### src/rtl/led_pattern_gen.sv
// Status/heartbeat LED driver: OFF, ON, BLINK, CHASE or PWM BREATHE patterns,
// stepped every cfg_period ticks of a CLK_FREQ/TICK_HZ prescaler.
`timescale 1ns/1ps
module led_pattern_gen #(
  parameter int unsigned LED_NUM  = 4,
  parameter int unsigned CLK_FREQ = 50_000_000,
  parameter int unsigned TICK_HZ  = 1000,
  parameter int unsigned PWM_BITS = 8
) (
  input  logic               sys_clk,
  input  logic               sys_rst_n,
  input  logic               cfg_valid,
  output logic               cfg_ready,
  input  logic [2:0]         cfg_mode,
  input  logic [15:0]        cfg_period,
  output logic [LED_NUM-1:0] led_out
);

  localparam int unsigned DIV_RAW = CLK_FREQ / TICK_HZ;
  localparam int unsigned DIV     = (DIV_RAW < 1) ? 1 : DIV_RAW;
  localparam int unsigned PRE_W   = (DIV > 1) ? $clog2(DIV) : 1;
  localparam int unsigned CNT_W   = 16;
  localparam logic [PRE_W-1:0]    PRE_LAST = PRE_W'(DIV - 1);
  localparam logic [PWM_BITS-1:0] DUTY_MAX = '1;

  typedef enum logic [2:0] {
    MODE_OFF     = 3'd0,
    MODE_ON      = 3'd1,
    MODE_BLINK   = 3'd2,
    MODE_CHASE   = 3'd3,
    MODE_BREATHE = 3'd4
  } mode_e;

  // Codes 5-7 collapse to OFF at acceptance so the active mode is always legal.
  function automatic mode_e decode_mode(input logic [2:0] m);
    case (m)
      3'd1:    return MODE_ON;
      3'd2:    return MODE_BLINK;
      3'd3:    return MODE_CHASE;
      3'd4:    return MODE_BREATHE;
      default: return MODE_OFF;
    endcase
  endfunction

  logic [PRE_W-1:0]    pre_q, pre_d;
  logic [CNT_W-1:0]    cnt_q, cnt_d;
  mode_e               mode_q, mode_d;
  logic [CNT_W-1:0]    period_q, period_d;
  mode_e               pend_mode_q, pend_mode_d;
  logic [CNT_W-1:0]    pend_period_q, pend_period_d;
  logic                pend_q, pend_d;
  logic                cfg_ready_q, cfg_ready_d;
  logic [LED_NUM-1:0]  led_q, led_d;
  logic [PWM_BITS-1:0] duty_q, duty_d;
  logic                dir_up_q, dir_up_d;
  logic [PWM_BITS-1:0] pwm_q, pwm_d;

  logic tick;
  logic step_evt;
  logic accept;
  logic pattern_mode;
  logic apply;

  assign tick         = (pre_q == PRE_LAST);
  assign step_evt     = tick && (cnt_q == period_q - 16'd1);
  assign accept       = cfg_valid && cfg_ready_q;
  assign pattern_mode = (mode_q == MODE_BLINK) || (mode_q == MODE_CHASE) ||
                        (mode_q == MODE_BREATHE);
  // Running patterns finish their current step before a new config lands.
  assign apply        = pend_q && (pattern_mode ? step_evt : tick);

  always_ff @(posedge sys_clk or negedge sys_rst_n) begin
    if (!sys_rst_n) begin
      pre_q         <= '0;
      cnt_q         <= '0;
      mode_q        <= MODE_OFF;
      period_q      <= 16'd1;
      pend_mode_q   <= MODE_OFF;
      pend_period_q <= 16'd1;
      pend_q        <= 1'b0;
      cfg_ready_q   <= 1'b1;
      led_q         <= '0;
      duty_q        <= '0;
      dir_up_q      <= 1'b1;
      pwm_q         <= '0;
    end else begin
      pre_q         <= pre_d;
      cnt_q         <= cnt_d;
      mode_q        <= mode_d;
      period_q      <= period_d;
      pend_mode_q   <= pend_mode_d;
      pend_period_q <= pend_period_d;
      pend_q        <= pend_d;
      cfg_ready_q   <= cfg_ready_d;
      led_q         <= led_d;
      duty_q        <= duty_d;
      dir_up_q      <= dir_up_d;
      pwm_q         <= pwm_d;
    end
  end

  always_comb begin
    pre_d         = tick ? '0 : pre_q + PRE_W'(1);
    cnt_d         = cnt_q;
    mode_d        = mode_q;
    period_d      = period_q;
    pend_mode_d   = pend_mode_q;
    pend_period_d = pend_period_q;
    pend_d        = pend_q;
    cfg_ready_d   = cfg_ready_q;
    led_d         = led_q;
    duty_d        = duty_q;
    dir_up_d      = dir_up_q;
    pwm_d         = pwm_q + PWM_BITS'(1);

    if (tick) begin
      cnt_d = step_evt ? '0 : cnt_q + 16'd1;
    end

    if (accept) begin
      pend_mode_d   = decode_mode(cfg_mode);
      pend_period_d = (cfg_period == 16'd0) ? 16'd1 : cfg_period;
      pend_d        = 1'b1;
      cfg_ready_d   = 1'b0;
    end

    case (mode_q)
      MODE_ON:    led_d = '1;
      MODE_BLINK: if (step_evt) led_d = ~led_q;
      MODE_CHASE: if (step_evt) led_d = (led_q << 1) | (led_q >> (LED_NUM - 1));
      MODE_BREATHE: begin
        led_d = {LED_NUM{pwm_q < duty_q}};
        // Triangle sweep: each end value is held for exactly one step.
        if (step_evt) begin
          if (dir_up_q) begin
            if (duty_q == DUTY_MAX) begin
              dir_up_d = 1'b0;
              duty_d   = duty_q - PWM_BITS'(1);
            end else begin
              duty_d   = duty_q + PWM_BITS'(1);
            end
          end else begin
            if (duty_q == '0) begin
              dir_up_d = 1'b1;
              duty_d   = duty_q + PWM_BITS'(1);
            end else begin
              duty_d   = duty_q - PWM_BITS'(1);
            end
          end
        end
      end
      default:    led_d = '0;
    endcase

    if (apply) begin
      mode_d      = pend_mode_q;
      period_d    = pend_period_q;
      cnt_d       = '0;
      pend_d      = 1'b0;
      cfg_ready_d = 1'b1;
      case (pend_mode_q)
        MODE_ON, MODE_BLINK: led_d = '1;
        MODE_CHASE:          led_d = LED_NUM'(1);
        MODE_BREATHE: begin
          led_d    = '0;
          duty_d   = '0;
          dir_up_d = 1'b1;
        end
        default:             led_d = '0;
      endcase
    end
  end

  assign cfg_ready = cfg_ready_q;
  assign led_out   = led_q;

endmodule
### config.mk
export PLATFORM = asap7
export DESIGN_NAME = led_pattern_gen
export DESIGN_NICKNAME = d
export VERILOG_FILES = /design/src/rtl/led_pattern_gen.sv
export SDC_FILE = /design/constraint.sdc
export NUM_CORES = 1
export LEC_CHECK = 0
export BUFFER_PORTS_ARGS = -buffer_cell BUFx2_ASAP7_75t_R
export CAP_MARGIN = 20
export CELL_PAD_IN_SITES_DETAIL_PLACEMENT = 2
export CELL_PAD_IN_SITES_GLOBAL_PLACEMENT = 2
export CORE_MARGIN = 0.75
export CORE_UTILIZATION = 43
export CORNER = BC
export DETAILED_ROUTE_END_ITERATION = 8
export PLACE_DENSITY = 0.87
export SYNTH_ARGS = -nofsm -noshare
export SYNTH_HDL_FRONTEND = slang
export SYNTH_SLANG_ARGS = --single-unit
### constraint.sdc
# times in ps, capacitances in fF
create_clock -name sys_clk -period 350 [get_ports sys_clk]
set_input_delay 70 -clock sys_clk [delete_from_list [all_inputs] [get_ports sys_clk]]
set_output_delay 70 -clock sys_clk [all_outputs]
set_load 0.5 [all_outputs]
==> impl_results.rst, run 1 <==
.. list-table::
   :header-rows: 1

   * - Metric
     - Value
   * - Full die area
     - 242 um2
   * - Number of filler cells placed in the layout
     - 1261
   * - Share of cells above drive strength 1
     - 0.282
   * - TritonCTS clock tree
     - built
   * - Total wire length after detailed routing
     - 1750 um
   * - Power density over the cells
     - around 5800 nW/um2
   * - Number of buffers inserted during clock tree synthesis
     - 9
   * - Worst hold endpoint
     - pend_period_q[6]
   * - Wire length on M4
     - 64 um
   * - Sort of element at the start of the critical path
     - register
   * - Slew of the pin with the lowest slew margin
     - around 130 ps
   * - Tot GR Track Use
     - 0.0911
   * - Max FO, Critical Path
     - 23
   * - Top routing layer used
     - M5
   * - Number of standard cells after synthesis
     - 609
   * - Avg WL per Cell
     - approximately 2.1 um
   * - Peak VDD IR
     - between 2 and 3 mV
   * - M2 Routed Length
     - 730 um
   * - Sum of internal, switching and leakage power
     - 0.000545 W
   * - Cell class contributing the biggest share of worst-path delay
     - simple AND/OR/NAND/NOR gates
   * - Mean cell area of the mapped netlist
     - about 0.14 um2
   * - RSZ-0062 raised after global routing
     - no
   * - Buffers on Ports
     - 26
   * - M3 WL
     - between 900 and 1000 um
   * - Number of clock sinks seen by CTS
     - between 90 and 100
   * - Hold wc startpoint
     - cfg_period[6]
   * - Yosys reg bits
     - between 90 and 100
   * - Clock root buffer
     - BUFx4_ASAP7_75t_R
   * - Slowest Stage Delay on Critical Path
     - 50 ps
   * - Gpl congestion
     - between 0.5 and 0.6
   * - Largest buffer count on any clock path
     - 2
   * - Slew margin rel.
     - 0.589
   * - Total via count in the routed design
     - approximately 6000
   * - Data arrival time at the worst-slack endpoint
     - between 300 and 400 ps
   * - Buf+Inv Stages, Crit Path
     - 1
   * - Final hold violation count
     - 0
   * - Post-Synthesis Cell Area
     - 84.8 um2
   * - Die X-Extent
     - between 15 and 20 um
   * - Wire length of the first global-routing pass
     - between 2000 and 3000 um
   * - Cell count of the worst hold path
     - 2
   * - Number of max-cap violations
     - 0
   * - Placed insts
     - approximately 800
   * - Slowest cell on the critical path
     - DFFASRHQNx1_ASAP7_75t_R
   * - Post-synthesis cell type count
     - 38
   * - Critical Setup Path Class
     - reg -> reg
   * - Number of logic stages on the critical path including buffering
     - 9
   * - Warnings from Yosys
     - 1
   * - Layout Nets
     - 744
   * - Static Leakage
     - 50.9 nW
   * - Reg-to-reg critical path startpoint
     - pre_q[14]
   * - Number of search-and-repair iterations in the first detailed-routing pass
     - 4
   * - Cells resized by post-CTS repair
     - 0
   * - Vias in the first global route
     - 5857
   * - Number of standard cells in the layout, taps in and fillers out
     - ~830
   * - Post-place setup slack
     - 13.4 ps
   * - CTS clk-pin slew, worst paths
     - ~24 ps
   * - DIE HEIGHT
     - 15.5 um
   * - Number of diodes added for antenna fixing
     - 0
   * - Final worst setup slack
     - ~9.3 ps
   * - CTS Hold Buffers Added
     - 0
   * - Post-route ant nets
     - 0
   * - Maximum frequency from static timing analysis
     - about 3000 MHz
   * - Ratio of final minimum period to clock period
     - 0.973
   * - Total negative setup slack
     - 0 ps
   * - Initial Utilization
     - 0.440
   * - Minimum clock period after layout
     - approximately 340 ps
   * - DRC viols
     - 0
   * - Boundary Pins
     - 27
   * - Worst Reg-to-Reg Cells
     - 9
   * - Final Skew
     - around 5.4 ps
   * - Cell-by-cell trace of the critical path
     - OR4x1 -> OR5x1 -> OR4x1 -> OR5x1 -> OR5x2 -> OA21x2 -> BUFx3 -> OA211x2 -> OA22x2
   * - Outcome
     - completed
   * - Path category of the worst min-delay check
     - in -> reg
   * - Most used cells in the layout excluding fill and tap cells
     - 93 x DFFASRHQNx1_ASAP7_75t_R, 93 x TIEHIx1_ASAP7_75t_R, 71 x INVx1_ASAP7_75t_R
   * - Detailed Place HPWL
     - about 1300 um
   * - Crit Reg-Reg Endpoint
     - cnt_q[7]
   * - 1st-iter DRT viols
     - 107
   * - Data required time of the critical path
     - ~400 ps
   * - Cell row count
     - 51
   * - Area after DPL
     - 92.3 um2
   * - Area of the core region
     - approximately 190 um2
   * - Final-report setup violation count
     - 0
   * - Area Growth Syn to Fin
     - 11.4%
   * - Post-route cell area
     - approximately 94 um2
   * - Final Max Slew Viols
     - 0
   * - Global-route congestion overflow total
     - 0
   * - CTS HTree Levels
     - 3
   * - Pin count of the biggest net entering global routing
     - 48
   * - Reg2reg setup slack
     - roughly 9.3 ps
   * - Type of destination of the critical path
     - register
   * - DR vias/cell
     - roughly 7
   * - Clock latency of the later-clocked register in the worst-skew pair
     - 51 ps
   * - Post-CTS setup buffers
     - 0
   * - Sequential fraction of the synthesis area
     - 0.416
-- layout make-up --
type                    instances  area [um2]  share of cell area
tie cells                      93        4.07              0.0431
repair buffers                 42        3.35              0.0355
clock inverters                 6       0.773             0.00818
well taps                     102        2.97              0.0315
inverters                      71        3.11              0.0329
clock buffers                  10        1.09              0.0116
multi-input cells             412        43.8               0.464
flip-flops and latches         93        35.3               0.373
-- sequential cells by signal, indices dropped and copies added (netlist names) --
| signal | count |
|---|---|
| pend_mode_q | 3 |
| period_q | 16 |
| duty_q | 8 |
| cfg_ready | 1 |
| pend_period_q | 16 |
| pwm_q | 8 |
| led_out | 4 |
| dir_up_q | 1 |
| cnt_q | 16 |
| pend_q | 1 |
| pre_q | 16 |
| mode_q | 3 |
-- Yosys cell counts (all sizes together) --
| library cell | number | area [um2] |
|---|---|---|
| AND2 | 30 | 2.62 |
| AND3 | 48 | 4.20 |
| AND4 | 17 | 1.74 |
| AND5 | 6 | 0.700 |
| AO21 | 44 | 3.85 |
| AO22 | 2 | 0.262 |
| AO221 | 2 | 0.292 |
| AO31 | 1 | 0.233 |
| AOI21 | 9 | 1.05 |
| AOI211 | 3 | 0.525 |
| AOI22 | 1 | 0.146 |
| AOI221 | 1 | 0.204 |
| BUF | 32 | 2.58 |
| DFFASRHQN | 93 | 35.3 |
| INV | 71 | 3.11 |
| MAJ | 1 | 0.131 |
| NAND2 | 37 | 3.24 |
| NAND3 | 5 | 0.802 |
| NOR2 | 14 | 1.22 |
| NOR3 | 4 | 0.642 |
| OA21 | 34 | 3.47 |
| OA211 | 14 | 1.63 |
| OA22 | 7 | 1.02 |
| OA33 | 1 | 0.146 |
| OAI21 | 16 | 1.87 |
| OAI22 | 6 | 0.875 |
| OR2 | 16 | 1.40 |
| OR3 | 34 | 2.99 |
| OR4 | 8 | 0.816 |
| OR5 | 10 | 1.18 |
| TIEHI | 1 | 0.0437 |
| XNOR2 | 25 | 4.01 |
| XOR2 | 16 | 2.57 |
-- metrics by stage --
stage,utilization,hold WS [ps]
final,0.490,32.9
after global placement,0.479,38.2
after floorplan,-,37.1
after detailed placement,0.479,38.8
after CTS,0.489,31.1
after global routing,0.490,30.0
-- kinds of logic (layout without fill, tap and decap cells) --
| kind of cell | Yosys count | count (layout) | share of synthesized area |
|---|---|---|---|
| AOI/OAI and AO/OA | 141 | 141 | 0.184 |
| xor gates and xnor gates | 41 | 41 | 0.0775 |
| adders and majority gates | 1 | 1 | 0.00155 |
| buffers and inverters | 103 | 129 | 0.0670 |
| DFF | 93 | 93 | 0.416 |
| other | 1 | 93 | 0.000516 |
| and+or+nand+nor | 229 | 229 | 0.254 |
-- metal layers --
| metal | GRT usage | vias up |
|---|---|---|
| M7 | 0 | - |
| M4 | 0.0143 | 17 |
| M2 | 0.209 | 3442 |
| M3 | 0.198 | 172 |
| M5 | 0.0206 | 0 |
| M6 | 0 | 0 |
| M1 | - | 2233 |
-- where the power goes --
group | leakage [nW] | switching (W) | internal [W]
sequential | 9.74 | 0.00000494 | 0.000255
clock | 1.26 | 0.000150 | 0.0000876
combinational | 39.9 | 0.0000324 | 0.0000152
-- worst max-delay path by stage --
stage          startpoint     endpoint  slack [ps]
5_1_grt         pre_q[14]  period_q[0]           2
3_5_place_dp    pre_q[14]     cnt_q[7]          13
6_report        pre_q[14]     cnt_q[7]           9
3_3_place_gp     pre_q[9]     cnt_q[7]          17
2_1_floorplan    pre_q[8]  period_q[1]          26
4_1_cts         pre_q[14]     cnt_q[7]           6
No activity file was read; power rests on OpenSTA's default activity.
==> run 2: changes to the inputs <==
--- a/config.mk
+++ b/config.mk
@@ -13,7 +13,9 @@
 export CORE_UTILIZATION = 43
 export CORNER = BC
 export DETAILED_ROUTE_END_ITERATION = 8
+export HOLD_SLACK_MARGIN = 3.0
 export PLACE_DENSITY = 0.87
+export RECOVER_POWER = 25
 export SYNTH_ARGS = -nofsm -noshare
 export SYNTH_HDL_FRONTEND = slang
 export SYNTH_SLANG_ARGS = --single-unit
==> impl_results.rst, run 2 (same netlist as run 1, synthesis figures left out) <==
.. list-table::
   :header-rows: 1

   * - Metric
     - Value
   * - Outcome
     - completed
   * - RSZ-0062 raised after global routing
     - no
   * - CTS clk-pin slew, worst paths
     - about 24 ps
   * - Buf+Inv Stages, Crit Path
     - 1
   * - Detailed Place HPWL
     - approximately 1300 um
   * - Final worst setup slack
     - roughly 8 ps
   * - Initial Utilization
     - 0.440
   * - Slew of the pin with the lowest slew margin
     - between 100 and 150 ps
   * - 1st-iter DRT viols
     - 99
   * - Full die area
     - ~240 um2
   * - Crit Reg-Reg Endpoint
     - cnt_q[7]
   * - Critical Setup Path Class
     - reg -> reg
   * - Path category of the worst min-delay check
     - in -> reg
   * - Cells resized by post-CTS repair
     - 0
   * - Share of cells above drive strength 1
     - 0.282
   * - Data arrival time at the worst-slack endpoint
     - roughly 390 ps
   * - Hold wc startpoint
     - cfg_period[6]
   * - Ratio of final minimum period to clock period
     - 0.978
   * - Clock latency of the later-clocked register in the worst-skew pair
     - around 50 ps
   * - Wire length on M4
     - between 60 and 70 um
   * - Number of max-cap violations
     - 0
   * - CTS HTree Levels
     - 3
   * - M3 WL
     - between 900 and 1000 um
   * - Maximum frequency from static timing analysis
     - 2920 MHz
   * - Buffers on Ports
     - 26
   * - Gpl congestion
     - approximately 0.56
   * - Total negative setup slack
     - 0 ps
   * - Worst Reg-to-Reg Cells
     - 9
   * - Area of the core region
     - ~190 um2
   * - Cell row count
     - between 50 and 60
   * - Type of destination of the critical path
     - register
   * - Boundary Pins
     - 27
   * - Die X-Extent
     - 15.5 um
   * - Number of standard cells in the layout, taps in and fillers out
     - approximately 830
   * - Final Max Slew Viols
     - 0
   * - M2 Routed Length
     - about 740 um
   * - Number of buffers inserted during clock tree synthesis
     - 9
   * - Number of diodes added for antenna fixing
     - 0
   * - Number of search-and-repair iterations in the first detailed-routing pass
     - 4
   * - Pin count of the biggest net entering global routing
     - 48
   * - DR vias/cell
     - 7.10
   * - Layout Nets
     - roughly 740
   * - Reg2reg setup slack
     - 8 ps
   * - Most used cells in the layout excluding fill and tap cells
     - 93 x DFFASRHQNx1_ASAP7_75t_R, 93 x TIEHIx1_ASAP7_75t_R, 71 x INVx1_ASAP7_75t_R
   * - Total via count in the routed design
     - 5885
   * - Number of clock sinks seen by CTS
     - 93
   * - Final-report setup violation count
     - 0
   * - Largest buffer count on any clock path
     - 2
   * - Area Growth Syn to Fin
     - 11.3%
   * - Static Leakage
     - 50.9 nW
   * - Clock root buffer
     - BUFx4_ASAP7_75t_R
   * - Wire length of the first global-routing pass
     - 2910 um
   * - Global-route congestion overflow total
     - 0
   * - Tot GR Track Use
     - 0.0911
   * - DRC viols
     - 0
   * - Post-route ant nets
     - 0
   * - Sort of element at the start of the critical path
     - register
   * - Vias in the first global route
     - 5857
   * - TritonCTS clock tree
     - built
   * - Final Skew
     - 5.45 ps
   * - Worst hold endpoint
     - pend_period_q[6]
   * - Post-route worst hold slack
     - ~33 ps
   * - DIE HEIGHT
     - 15.5 um
   * - Placed insts
     - 810
   * - Final hold violation count
     - 0
   * - Data required time of the critical path
     - 396 ps
   * - Top routing layer used
     - M5
   * - Slew margin rel.
     - 0.590
   * - Total wire length after detailed routing
     - between 1500 and 2000 um
   * - Cell class contributing the biggest share of worst-path delay
     - simple AND/OR/NAND/NOR gates
   * - Slowest cell on the critical path
     - DFFASRHQNx1_ASAP7_75t_R
   * - Post-place setup slack
     - 13.4 ps
   * - Cell count of the worst hold path
     - 2
   * - Peak VDD IR
     - between 2 and 3 mV
   * - Minimum clock period after layout
     - 342 ps
   * - Cell-by-cell trace of the critical path
     - OR4x1 -> OR5x1 -> OR4x1 -> OR5x1 -> OR5x2 -> OA21x2 -> BUFx3 -> OA211x2 -> OA22x2
   * - Power density over the cells
     - just under 6000 nW/um2
   * - Reg-to-reg critical path startpoint
     - pre_q[14]
   * - Avg WL per Cell
     - ~2.1 um
   * - Slowest Stage Delay on Critical Path
     - 50 ps
   * - Max FO, Critical Path
     - 23
-- run 2: changes by cell type in the layout (fill, tap and decap cells not counted) --
| cell | change |
|---|---|
| BUFx2_ASAP7_75t_R | +1 |
| BUFx3_ASAP7_75t_R | -1 |
-- run 2: cell type report --
cell class | count | area (um2)
Fill cell | 1262 | 98.2
Multi-Input combinational cell | 412 | 43.8
Sequential cell | 93 | 35.3
Tie cell | 93 | 4.07
Timing Repair Buffer | 42 | 3.34
Inverter | 71 | 3.11
Tap cell | 102 | 2.97
Clock buffer | 10 | 1.09
Clock inverter | 6 | 0.773
-- run 2: how the worst max path moves through the flow --
stage	startpoint	endpoint	slack, ps	cells past startpoint
2_1_floorplan	pre_q[8]	period_q[1]	26	11
3_3_place_gp	pre_q[9]	cnt_q[7]	17	9
3_5_place_dp	pre_q[14]	cnt_q[7]	13	9
4_1_cts	pre_q[14]	cnt_q[7]	6	9
5_1_grt	pre_q[14]	period_q[0]	2	9
6_report	pre_q[14]	cnt_q[7]	8	9
-- run 2: what timing repair did --
action	CTS	global route
hold buffers	0	0
setup endpoints to repair	0	3
setup buffers	0	3
-- run 2: layer usage --
metal  track usage  up-vias
M4          0.0143       17
M3           0.198      174
M7               0        -
M5          0.0206        0
M6               0        0
M2           0.209     3461
M1               -     2233
-- run 2: stage by stage --
stage / total power [W] / utilization / instance area, um2
2_1_floorplan: 0.000297 / - / 88.8
3_3_place_gp: 0.000315 / 0.479 / 92.3
3_5_place_dp: 0.000316 / 0.479 / 92.3
4_1_cts: 0.000549 / 0.489 / 94.2
5_1_grt: 0.000566 / 0.490 / 94.4
6_report: 0.000545 / 0.490 / 94.4
-- run 2: power breakdown --
group	total [W]	leakage [nW]	internal [W]	switching (W)
registers	0.000260	9.74	0.000255	0.00000494
clock network	0.000238	1.26	0.0000875	0.000150
logic	0.0000476	39.9	0.0000151	0.0000324
total	0.000545	50.9	0.000358	0.000187
==> run 3: changes to the inputs <==
--- a/config.mk
+++ b/config.mk
@@ -15,7 +15,7 @@
 export DETAILED_ROUTE_END_ITERATION = 8
 export HOLD_SLACK_MARGIN = 3.0
 export PLACE_DENSITY = 0.87
-export RECOVER_POWER = 25
+export RECOVER_POWER = 50
 export SYNTH_ARGS = -nofsm -noshare
 export SYNTH_HDL_FRONTEND = slang
 export SYNTH_SLANG_ARGS = --single-unit
==> impl_results.rst, run 3 (same netlist as run 1, synthesis figures left out) <==
.. list-table::
   :header-rows: 1

   * - Metric
     - Value
   * - Number of search-and-repair iterations in the first detailed-routing pass
     - 4
   * - Slowest cell on the critical path
     - DFFASRHQNx1_ASAP7_75t_R
   * - Data arrival time at the worst-slack endpoint
     - roughly 390 ps
   * - Slowest Stage Delay on Critical Path
     - ~50 ps
   * - Data required time of the critical path
     - 396 ps
   * - Tot GR Track Use
     - 0.0911
   * - Wire length of the first global-routing pass
     - ~2900 um
   * - Ratio of final minimum period to clock period
     - 0.978
   * - DR vias/cell
     - between 7 and 8
   * - Vias in the first global route
     - between 5000 and 6000
   * - DIE HEIGHT
     - roughly 16 um
   * - Avg WL per Cell
     - 2.11 um
   * - Number of clock sinks seen by CTS
     - 93
   * - M2 Routed Length
     - roughly 740 um
   * - Pin count of the biggest net entering global routing
     - 48
   * - Die X-Extent
     - between 15 and 20 um
   * - Area Growth Syn to Fin
     - 11.3%
   * - Number of diodes added for antenna fixing
     - 0
   * - Most used cells in the layout excluding fill and tap cells
     - 93 x DFFASRHQNx1_ASAP7_75t_R, 93 x TIEHIx1_ASAP7_75t_R, 71 x INVx1_ASAP7_75t_R
   * - Max FO, Critical Path
     - 23
   * - Clock latency of the later-clocked register in the worst-skew pair
     - 51 ps
   * - Boundary Pins
     - 27
   * - Sequential group share of total power
     - 0.477
   * - RSZ-0062 raised after global routing
     - no
   * - Slew margin rel.
     - 0.592
   * - Type of destination of the critical path
     - register
   * - Cell row count
     - 51
   * - TritonCTS clock tree
     - built
   * - Worst hold endpoint
     - pend_period_q[6]
   * - Cell class contributing the biggest share of worst-path delay
     - simple AND/OR/NAND/NOR gates
   * - Maximum frequency from static timing analysis
     - approximately 2900 MHz
   * - Critical Setup Path Class
     - reg -> reg
   * - Share of cells above drive strength 1
     - 0.282
   * - Total via count in the routed design
     - about 5900
   * - Layout Nets
     - between 700 and 800
   * - Clock power share
     - 0.436
   * - Fraction of power spent switching nets
     - 0.344
   * - Number of standard cells in the layout, taps in and fillers out
     - between 800 and 900
   * - Initial Utilization
     - 0.440
   * - Cell-by-cell trace of the critical path
     - OR4x1 -> OR5x1 -> OR4x1 -> OR5x1 -> OR5x2 -> OA21x2 -> BUFx3 -> OA211x2 -> OA22x2
   * - Minimum clock period after layout
     - 342 ps
   * - CTS HTree Levels
     - 3
   * - Wire length on M4
     - about 63 um
   * - Post-route cell area
     - roughly 94 um2
   * - Worst Reg-to-Reg Cells
     - 9
   * - Area of the core region
     - about 190 um2
   * - Post-route worst hold slack
     - ~33 ps
   * - Peak VDD IR
     - 2.63 mV
   * - Area after DPL
     - between 90 and 100 um2
   * - Top routing layer used
     - M5
   * - Clock root buffer
     - BUFx4_ASAP7_75t_R
   * - Power density over the cells
     - 5770 nW/um2
   * - Combinational share of power
     - 0.087
   * - Placed insts
     - 810
   * - Total negative setup slack
     - 0 ps
   * - Slew of the pin with the lowest slew margin
     - roughly 130 ps
   * - Buf+Inv Stages, Crit Path
     - 1
   * - 1st-iter DRT viols
     - roughly 100
   * - Final Skew
     - between 5 and 6 ps
   * - Final Max Slew Viols
     - 0
   * - Pint
     - 0.000358 W
   * - Total wire length after detailed routing
     - 1750 um
   * - Static Leakage
     - 50.8 nW
   * - Global-route congestion overflow total
     - 0
   * - DRC viols
     - 0
   * - Sort of element at the start of the critical path
     - register
   * - Cells resized by post-CTS repair
     - 0
   * - Largest buffer count on any clock path
     - 2
   * - CTS clk-pin slew, worst paths
     - ~24 ps
   * - Crit Reg-Reg Endpoint
     - cnt_q[7]
   * - Hold wc startpoint
     - cfg_period[6]
   * - M3 WL
     - a little over 900 um
   * - Outcome
     - completed
   * - P_sw
     - 0.000187 W
   * - Final hold violation count
     - 0
   * - Number of max-cap violations
     - 0
   * - Post-route ant nets
     - 0
   * - Final-report setup violation count
     - 0
   * - Worst Setup SP
     - pre_q[14]
   * - Path category of the worst min-delay check
     - in -> reg
   * - Reg-to-reg critical path startpoint
     - pre_q[14]
   * - Detailed Place HPWL
     - ~1300 um
   * - Buffers on Ports
     - 26
   * - Number of buffers inserted during clock tree synthesis
     - 9
   * - Gpl congestion
     - 0.565
   * - Cell count of the worst hold path
     - 2
   * - Full die area
     - ~240 um2
   * - Reg2reg setup slack
     - between 7 and 8 ps
-- run 3: changes by cell type in the layout (fill, tap and decap cells not counted) --
cell / delta
BUFx3_ASAP7_75t_R: -2
BUFx2_ASAP7_75t_R: +2
-- run 3: stage by stage --
step,total power (W),util,setup slack [ps]
2_1_floorplan,0.000297,-,26.0
3_3_place_gp,0.000315,0.479,17.2
3_5_place_dp,0.000316,0.479,13.4
4_1_cts,0.000549,0.489,6.44
5_1_grt,0.000565,0.490,1.92
6_report,0.000545,0.490,7.87
-- run 3: power by group through the flow --
stage          combinational [W]  clock (W)  sequential, W
3_5_place_dp           0.0000473          0       0.000268
5_1_grt                0.0000511   0.000254       0.000261
6_report               0.0000474   0.000238       0.000260
3_3_place_gp           0.0000466          0       0.000268
4_1_cts                0.0000475   0.000242       0.000260
2_1_floorplan          0.0000296          0       0.000268
-- run 3: worst max path at each step --
stage                        to  slack, ps  cells after the start
detailed placement     cnt_q[7]         13                      9
global route        period_q[0]          2                      9
floorplan           period_q[1]         26                     11
finish                 cnt_q[7]          8                      9
global placement       cnt_q[7]         17                      9
CTS                    cnt_q[7]          6                      9
-- run 3: per-layer routing --
metal,GRT usage,up-vias
M1,-,2233
M2,0.209,3461
M3,0.198,174
M4,0.0143,17
M5,0.0206,0
M6,0,0
M7,0,-
-- run 3: layout make-up --
cell class	instances	area (um2)
inverters	71	3.11
tie cells	93	4.07
well taps	102	2.97
fillers	1261	98.2
clock inverters	6	0.773
repair buffers	42	3.31
multi-input cells	412	43.8
flip-flops and latches	93	35.3
clock buffers	10	1.09
-- run 3: repair_timing --
action	4_1_cts	5_1_grt
hold buffers	0	0
setup buffers	0	3
endpoints found under the setup margin	0	3
hold endpoints to repair	0	0
